==> src/rtl/riscv_pkg.sv <==
// Shared constants for the fetch/decode sequencer.
// Opcodes, ALU encodings, FSM states, reset IR word.
package riscv_pkg;

  localparam logic [6:0] OPC_OP_IMM = 7'b0010011;
  localparam logic [6:0] OPC_OP     = 7'b0110011;
  localparam logic [6:0] OPC_BRANCH = 7'b1100011;

  localparam logic [2:0] F3_ADD = 3'b000;
  localparam logic [2:0] F3_BNE = 3'b001;
  localparam logic [6:0] F7_ADD = 7'b0000000;

  localparam logic [3:0] ALU_ADD = 4'b0000;
  localparam logic [3:0] ALU_SUB = 4'b0001;

  localparam logic [31:0] NOP = 32'h0000_0013;

  typedef logic [1:0] state_t;

  localparam state_t ST_IDLE  = 2'd0;
  localparam state_t ST_FETCH = 2'd1;
  localparam state_t ST_EXEC  = 2'd2;

endpackage

==> src/rtl/immGen.sv <==
// Immediate generator: I-type and B-type sign extension.
// B offset is also produced at PC width for branch targets.
module immGen
  import riscv_pkg::*;
#(
  parameter int DATA_WIDTH = 32,
  parameter int PC_WIDTH   = 32
) (
  input  logic [31:0]           ir_i,
  output logic [DATA_WIDTH-1:0] imm_i_o,
  output logic [DATA_WIDTH-1:0] imm_b_o,
  output logic [PC_WIDTH-1:0]   br_off_o
);

  logic [11:0] i_raw;
  logic [12:0] b_raw;
  logic        unused_bits;

  assign i_raw = ir_i[31:20];
  assign b_raw = {ir_i[31], ir_i[7],
                  ir_i[30:25], ir_i[11:8],
                  1'b0};

  assign imm_i_o = {{(DATA_WIDTH-12){i_raw[11]}},
                    i_raw};
  assign imm_b_o = {{(DATA_WIDTH-13){b_raw[12]}},
                    b_raw};
  assign br_off_o = {{(PC_WIDTH-13){b_raw[12]}},
                     b_raw};

  // register/opcode fields carry no immediate bits
  assign unused_bits = ^{ir_i[19:12], ir_i[6:0]};

endmodule

==> src/rtl/fetch_decode_unit.sv <==
// Multi-cycle fetch/decode sequencer: one instruction
// in flight, IDLE -> FETCH -> EXEC -> FETCH ...
module fetch_decode_unit
  import riscv_pkg::*;
#(
  parameter int ADDRESS_WIDTH = 5,
  parameter int DATA_WIDTH    = 32,
  parameter int PC_WIDTH      = 32,
  parameter logic [PC_WIDTH-1:0] RESET_PC = '0
) (
  input  logic                     clk,
  input  logic                     rst_n,
  output logic                     imem_req,
  output logic [PC_WIDTH-1:0]      imem_addr,
  input  logic                     imem_ack,
  input  logic [31:0]              imem_rdata,
  input  logic                     eq,
  output logic [ADDRESS_WIDTH-1:0] rs1,
  output logic [ADDRESS_WIDTH-1:0] rs2,
  output logic [ADDRESS_WIDTH-1:0] rd,
  output logic                     en,
  output logic                     ALUSrc,
  output logic [DATA_WIDTH-1:0]    ImmOp,
  output logic [3:0]               ALU_ctrl,
  output logic [PC_WIDTH-1:0]      pc,
  output logic                     illegal
);

  state_t              state_q, state_d;
  logic [PC_WIDTH-1:0] pc_q, pc_d;
  logic [31:0]         ir_q, ir_d;

  logic [6:0] opc;
  logic [2:0] f3;
  logic [6:0] f7;
  logic       is_addi, is_add, is_bne;
  logic       is_exec, wr_op;

  logic [DATA_WIDTH-1:0] imm_i, imm_b;
  logic [PC_WIDTH-1:0]   br_off;

  immGen #(
    .DATA_WIDTH (DATA_WIDTH),
    .PC_WIDTH   (PC_WIDTH)
  ) u_immgen (
    .ir_i     (ir_q),
    .imm_i_o  (imm_i),
    .imm_b_o  (imm_b),
    .br_off_o (br_off)
  );

  assign opc = ir_q[6:0];
  assign f3  = ir_q[14:12];
  assign f7  = ir_q[31:25];

  assign is_addi = (opc == OPC_OP_IMM) &&
                   (f3 == F3_ADD);
  assign is_add  = (opc == OPC_OP) &&
                   (f3 == F3_ADD) &&
                   (f7 == F7_ADD);
  assign is_bne  = (opc == OPC_BRANCH) &&
                   (f3 == F3_BNE);

  assign is_exec = (state_q == ST_EXEC);
  assign wr_op   = is_addi | is_add;

  assign rs1 = ADDRESS_WIDTH'(ir_q[19:15]);
  assign rs2 = ADDRESS_WIDTH'(ir_q[24:20]);
  assign rd  = ADDRESS_WIDTH'(ir_q[11:7]);

  assign en = is_exec & wr_op &
              (ir_q[11:7] != 5'd0);
  assign illegal = is_exec &
                   ~(wr_op | is_bne);

  assign imem_req  = (state_q == ST_FETCH);
  assign imem_addr = pc_q;
  assign pc        = pc_q;

  // operand select, ALU op and immediate from IR
  always_comb begin
    ALUSrc   = 1'b0;
    ALU_ctrl = ALU_ADD;
    ImmOp    = '0;
    unique case (1'b1)
      is_addi: begin
        ALUSrc = 1'b1;
        ImmOp  = imm_i;
      end
      is_bne: begin
        ALU_ctrl = ALU_SUB;
        ImmOp    = imm_b;
      end
      default: ;
    endcase
  end

  // sequencer: fetch handshake, IR load, PC update
  always_comb begin
    state_d = state_q;
    pc_d    = pc_q;
    ir_d    = ir_q;
    unique case (state_q)
      ST_IDLE: state_d = ST_FETCH;
      ST_FETCH: begin
        if (imem_ack) begin
          ir_d    = imem_rdata;
          state_d = ST_EXEC;
        end
      end
      ST_EXEC: begin
        state_d = ST_FETCH;
        if (is_bne && !eq)
          pc_d = pc_q + br_off;
        else
          pc_d = pc_q + PC_WIDTH'(4);
      end
      default: state_d = ST_IDLE;
    endcase
  end

  // state, PC and IR registers
  always_ff @(posedge clk or negedge rst_n) begin
    if (!rst_n) begin
      state_q <= ST_IDLE;
      pc_q    <= RESET_PC;
      ir_q    <= NOP;
    end else begin
      state_q <= state_d;
      pc_q    <= pc_d;
      ir_q    <= ir_d;
    end
  end

endmodule

==> config.mk <==
export PLATFORM = ihp-sg13g2
export DESIGN_NAME = fetch_decode_unit
export DESIGN_NICKNAME = d
export VERILOG_FILES = /design/src/rtl/riscv_pkg.sv /design/src/rtl/immGen.sv /design/src/rtl/fetch_decode_unit.sv
export SDC_FILE = /design/constraint.sdc
export NUM_CORES = 1
export LEC_CHECK = 0
export ABC_AREA = 1
export ABC_CLOCK_PERIOD_IN_PS = 3800
export CAP_MARGIN = 10
export CORE_ASPECT_RATIO = 0.9
export CORE_MARGIN = 20
export CORE_UTILIZATION = 57
export CTS_CLUSTER_SIZE = 7
export DETAILED_ROUTE_END_ITERATION = 6
export DONT_BUFFER_PORTS = 1
export PLACE_DENSITY = 0.73
export SYNTH_ARGS = -nofsm -noshare
export SYNTH_HDL_FRONTEND = slang
export SYNTH_HIERARCHICAL = 1
export SYNTH_SLANG_ARGS = --single-unit
==> constraint.sdc <==
create_clock -name clk -period 3.8 [get_ports clk]
set_input_delay 0.57 -clock clk [delete_from_list [all_inputs] [get_ports clk]]
set_output_delay 0.57 -clock clk [all_outputs]
set_load 0.05 [all_outputs]
==> results of run 1 <==
where the power goes:
group,internal [mW],switching (mW)
clock,0.640,0.273
combinational,0.456,0.879
sequential,1.21,0.480
total,2.31,1.63
worst max path at each step:
stage	cells after the start	end	slack, ns
floorplan	45	imem_addr[31]$_DFFE_PN0P_	0.60
global placement	33	imem_addr[31]$_DFFE_PN0P_	0.58
detailed placement	45	imem_addr[31]$_DFFE_PN0P_	0.42
CTS	45	imem_addr[31]$_DFFE_PN0P_	0.39
global route	45	imem_addr[31]$_DFFE_PN0P_	0.05
finish	33	imem_addr[31]$_DFFE_PN0P_	0.36
final cells by class:
class                      count  area, µm²  area share
multi-input combinational    521       4910       0.483
tie                            5       36.3     0.00357
inverter                     137        778      0.0766
clock buffer                  17        749      0.0737
sequential                    66       3230       0.318
clock inverter                14       76.2     0.00749
timing repair buffer          53        385      0.0378
critical path, delay by kind of cell (launching register included):
family	cells	cell delay, ns
buf+inv	2	0.44
simple gates	30	2.58
flops	1	0.19
compound gates	1	0.07
sequential cells by signal, indices dropped and copies added (netlist names):
name / count
imem_addr: 32
ir_q: 32
state_q: 2
routing by layer:
metal	up-vias	GRT usage	wire length (µm)
Metal5	-	0	11
Metal4	2	0.000891	788
Metal3	173	0.137	8860
Metal2	2276	0.223	10300
Metal1	2542	-	-
metrics by stage:
step,power (mW),setup WS [ns],hold WS [ns],cells
6_report,3.94,0.362,0.269,813
5_1_grt,4.15,0.0486,0.285,813
4_1_cts,3.95,0.391,0.267,813
3_5_place_dp,3.02,0.421,0.260,782
3_3_place_gp,2.97,0.583,0.250,782
2_1_floorplan,2.90,0.605,0.238,897
==> qor.yml, run 1 <==
sta:
  fmax_ghz: 0.291
  setup_viol: 0
  max_slew_margin: 0.683
  tightestPinTransition_ns: 0.795
  period_share: 0.905
  drv_fanout: 1
  tns_ns: 0
  hold_viol: 0
  fin_crit_ns: 3.44
  rsz0062_at_grt: "false"
  maxSlewViolCount: 0
  clock_skew_ns: 0.00719
cells_and_area:
  area_delta_synth_final_pct: -0.267
  nets: 837
  final_cell_mix: "161 x nand2_1, 133 x inv_1, 66 x dfrbpq_1, 55 x a21oi_1, 53 x buf_1"
  final_common_cell: "nand2_1"
  drive_gt1_frac: 0.0763
  fill_cells: 945
  diodes: 0
  stdcell_area_um2: 10200
  fin_util: 0.598
power:
  p_leak_nw: 480
  power.density_nw_per_um2: 388
  max-vdd-ir-drop_mv: 7.07
clock_network:
  ctsHoldBuffers: 0
  cts_inserted_buffers: 17
  cts_resized: 0
  clock_sinks: 66
  cts_tree: "built"
  cts-root-buf: "buf_8"
  cts.path.max_buffers: 2
  htree_levels: 4
  clk_latency_ns: 0.29
  clk_pin_slew_ns: 0.03
  cts_setup_buffers: 0
die:
  top_level_ports: 155
  dieArea_um2: 30200
  num_rows: 32
  taps: 0
  die_x_um: 181
  coreArea_um2: 17000
  die_y_um: 167
  initial_utilization: 0.599
drt:
  route.detailed.drc: 0
  dr.pass1.iters: 4
  wl_per_cell_um: 24.6
  drtIter0Drc: 313
  routed_via_density: 6.14
  routed_wl_mm: 20.0
  num_vias: 4993
  detail-route-antenna-nets: 0
setup_path:
  reg2reg_setup_slack_ns: 0.36
  cp-end-kind: "flip-flop"
  timing.rr.end: "imem_addr[31]$_DFFE_PN0P_"
  cp_max_fo: 4
  path_common_cell: "nand2_1"
  crit_start: "imem_addr[4]$_DFFE_PN0P_"
  r2r_start: "imem_addr[4]$_DFFE_PN0P_"
  start_kind: "flip-flop"
  worstPathRequired_ns: 3.97
  arrival_ns: 3.61
  slowest_delay_ns: 0.40
  cp_slowest_cell: "buf_1"
  reg2regPathDepth: 33
  worstSetupPathType: "flip-flop to flip-flop"
placement:
  hpwl_mm: 15.4
  port_buffers: 0
  place_congestion: 0.572
  dpl_cell_area_um2: 9340
hold_path:
  worstHoldStart: "state_q[0]$_DFFE_PN0P_"
  whs_path_depth: 1
  hp-class: "flip-flop to flip-flop"
  min_delay_worst_endpoint: "state_q[0]$_DFFE_PN0P_"
flow_run:
  maxCapViolations: 0
logic_synthesis:
  yosysWarnings: 4
  avgSynthCellArea_um2: 11.4
  syn-cell-area_um2: 10200
  netlist_instances: 894
global_routing:
  grt-ovfl-total: 0
  grt_pass1_vias: 4743
  grtUsageTotal: 0.0879
  grt_pass1_wl_mm: 31.0
  grt_max_degree: 67
  antenna_found_initial: 0
outcome:
  violations: "fanout limit"
  outcome: "finished, violations left"
Note: power is estimated with default switching activity, not from simulation.
==> inputs of run 2 (changes only) <==
--- a/config.mk
+++ b/config.mk
@@ -14,7 +14,8 @@
 export CTS_CLUSTER_SIZE = 7
 export DETAILED_ROUTE_END_ITERATION = 6
 export DONT_BUFFER_PORTS = 1
-export PLACE_DENSITY = 0.73
+export HOLD_SLACK_MARGIN = 0.03
+export PLACE_DENSITY_LB_ADDON = 0.08
 export SYNTH_ARGS = -nofsm -noshare
 export SYNTH_HDL_FRONTEND = slang
 export SYNTH_HIERARCHICAL = 1
==> run 2 against run 1 <==
The flow still finishes with violations (fanout limit); clock power is 0.7% lower; clock skew is 0.0025 ns higher; via count is 2.0% lower; first-iteration DRC count is 20% lower; count of clock-buffer cells in the layout stayed put; sequential power hardly changed; final cell count is 0.37% higher; die area stayed put; critical endpoint unchanged; largest cell class unchanged.
==> qor.yml, run 2 (synthesis results as in run 1) <==
setup_path:
  start_kind: "flip-flop"  # unchanged
  slowest_delay_ns: 0.21  # was 0.40 ns
  path_common_cell: "nor2_2"  # was nand2_1
  cp_slowest_cell: "dfrbpq_1"  # was buf_1
  arrival_ns: 3.58  # was 3.61 ns
  timing.rr.end: "imem_addr[31]$_DFFE_PN0P_"  # unchanged
  crit_start: "imem_addr[3]$_DFFE_PN0P_"  # was imem_addr[4]$_DFFE_PN0P_
  cp-end-kind: "flip-flop"  # unchanged
  cp_max_fo: 4  # unchanged
  r2r_start: "imem_addr[3]$_DFFE_PN0P_"  # was imem_addr[4]$_DFFE_PN0P_
  worstPathRequired_ns: 3.96  # was 3.97 ns
  setup.worst_path.end: "imem_addr[31]$_DFFE_PN0P_"  # unchanged
  reg2regPathDepth: 45  # was 33
  worstSetupPathType: "flip-flop to flip-flop"  # unchanged
  reg2reg_setup_slack_ns: 0.38  # was 0.36 ns
clock_network:
  htree_levels: 4  # unchanged
  cts-root-buf: "buf_8"  # unchanged
  cts_tree: "built"  # unchanged
  clk_pin_slew_ns: 0.03  # about the same
  clock_sinks: 66  # unchanged
  clk_latency_ns: 0.29  # about the same
  cts_setup_buffers: 0  # unchanged
  cts_inserted_buffers: 17  # unchanged
  cts.path.max_buffers: 2  # unchanged
drt:
  routed_via_density: 6.00  # was 6.14
  num_vias: 4895  # was 4,993
  dr.pass1.iters: 5  # was 4
  drtIter0Drc: 250  # was 313
  top_layer_used: "Metal5"  # unchanged
  detail-route-antenna-nets: 0  # unchanged
  wl_per_cell_um: 23.5  # was 24.6 µm
  wl_metal4_um: 987  # was 788 µm
  dr_wl_metal3_mm: 8.35  # was 8.86 mm
  routed_wl_mm: 19.2  # was 20.0 mm
  wl_metal2_mm: 9.81  # was 10.3 mm
  route.detailed.drc: 0  # unchanged
global_routing:
  grt-ovfl-total: 0  # unchanged
  grt_max_degree: 67  # unchanged
  antenna_found_initial: 0  # unchanged
  grt_pass1_vias: 4719  # was 4,743
  grt_pass1_wl_mm: 30.4  # was 31.0 mm
  grtUsageTotal: 0.0854  # was 0.0879
die:
  initial_utilization: 0.599  # unchanged
  die_x_um: 181  # unchanged
  top_level_ports: 155  # unchanged
  dieArea_um2: 30200  # unchanged
  coreArea_um2: 17000  # unchanged
  taps: 0  # unchanged
  num_rows: 32  # unchanged
  die_y_um: 167  # unchanged
sta:
  tightestPinTransition_ns: 0.794  # was 0.795 ns
  rsz0062_at_grt: "false"  # unchanged
  setup_viol: 0  # unchanged
  clock_skew_ns: 0.00973  # was 0.00719 ns
  tns_ns: 0  # unchanged
  max_slew_margin: 0.683  # about the same
  maxSlewViolCount: 0  # unchanged
  period_share: 0.899  # was 0.905
  fmax_ghz: 0.293  # was 0.291 GHz
  drv_fanout: 1  # unchanged
  fin_crit_ns: 3.42  # was 3.44 ns
  hold_viol: 0  # unchanged
placement:
  hpwl_mm: 15.1  # was 15.4 mm
  dpl_cell_area_um2: 9370  # was 9340 µm²
  port_buffers: 0  # unchanged
  place_congestion: 0.563  # was 0.572
outcome:
  violations: "fanout limit"  # unchanged
  outcome: "finished, violations left"  # unchanged
cells_and_area:
  drive_gt1_frac: 0.0784  # was 0.0763
  diodes: 0  # unchanged
  final_common_cell: "nand2_1"  # unchanged
  area_delta_synth_final_pct: -0.0178  # was -0.267%
  final_cell_mix: "161 x nand2_1, 133 x inv_1, 66 x dfrbpq_1, 55 x a21oi_1, 54 x buf_1"  # was 161 x nand2_1, 133 x inv_1, 66 x dfrbpq_1, 55 x a21oi_1, 53 x buf_1
  stdcell_area_um2: 10200  # about the same
  nets: 840  # was 837
hold_path:
  hp-class: "flip-flop to flip-flop"  # unchanged
flow_run:
  maxCapViolations: 0  # unchanged
power:
  p_leak_nw: 483  # was 480 nW
  power.density_nw_per_um2: 384  # was 388 nW/µm²
  max-vdd-ir-drop_mv: 9.86  # was 7.07 mV
[run 2: worst max-delay path, delay by kind of cell (launching register included)]
family	cells	cell delay, ns
flops	1	0.21
buf+inv	16	0.65
simple gates	26	2.12
compound gates	2	0.19
xor+xnor	1	0.13
[run 2: what timing repair did]
action / 4_1_cts / 5_1_grt
hold buffers: 0 / 0
gates resized for setup: 0 / 1
endpoints found under the setup margin: 0 / 1
hold endpoints to repair: 0 / 0
[run 2: worst min-delay path by stage]
stage,slack [ns],end,start,cells after the start
2_1_floorplan,0.24,state_q[0]$_DFFE_PN0P_,state_q[0]$_DFFE_PN0P_,1
3_3_place_gp,0.25,state_q[0]$_DFFE_PN0P_,state_q[0]$_DFFE_PN0P_,1
3_5_place_dp,0.25,state_q[0]$_DFFE_PN0P_,state_q[0]$_DFFE_PN0P_,1
4_1_cts,0.26,state_q[0]$_DFFE_PN0P_,state_q[0]$_DFFE_PN0P_,1
5_1_grt,0.29,state_q[0]$_DFFE_PN0P_,state_q[0]$_DFFE_PN0P_,1
6_report,0.26,state_q[0]$_DFFE_PN0P_,state_q[0]$_DFFE_PN0P_,1
[run 2: final cells by class]
class	count	area, µm²
Multi-Input combinational cell	521	4910
Timing Repair Buffer	56	410
Sequential cell	66	3230
Tie cell	5	36.3
Clock buffer	17	749
Fill cell	931	6820
Clock inverter	14	76.2
Inverter	137	778
[run 2: power breakdown]
part / internal, mW / switching [mW]
combinational: 0.459 / 0.860
clock: 0.640 / 0.268
sequential: 1.21 / 0.476
[run 2: metal layers]
metal   vias up  track usage
Metal1     2546            -
Metal2     2182        0.216
Metal3      165        0.134
Metal4        2     0.000743
Metal5        -            0
[run 2: per-stage QoR]
stage          hold WS, ns  power [mW]  std cells  setup slack, ns  utilization
2_1_floorplan        0.238        2.90        897            0.605            -
3_3_place_gp         0.249        2.98        785            0.570        0.551
3_5_place_dp         0.255        3.01        785            0.425        0.551
4_1_cts              0.263        3.94        816            0.402        0.599
5_1_grt              0.295        4.14        816           0.0254        0.599
6_report             0.263        3.92        816            0.384        0.599
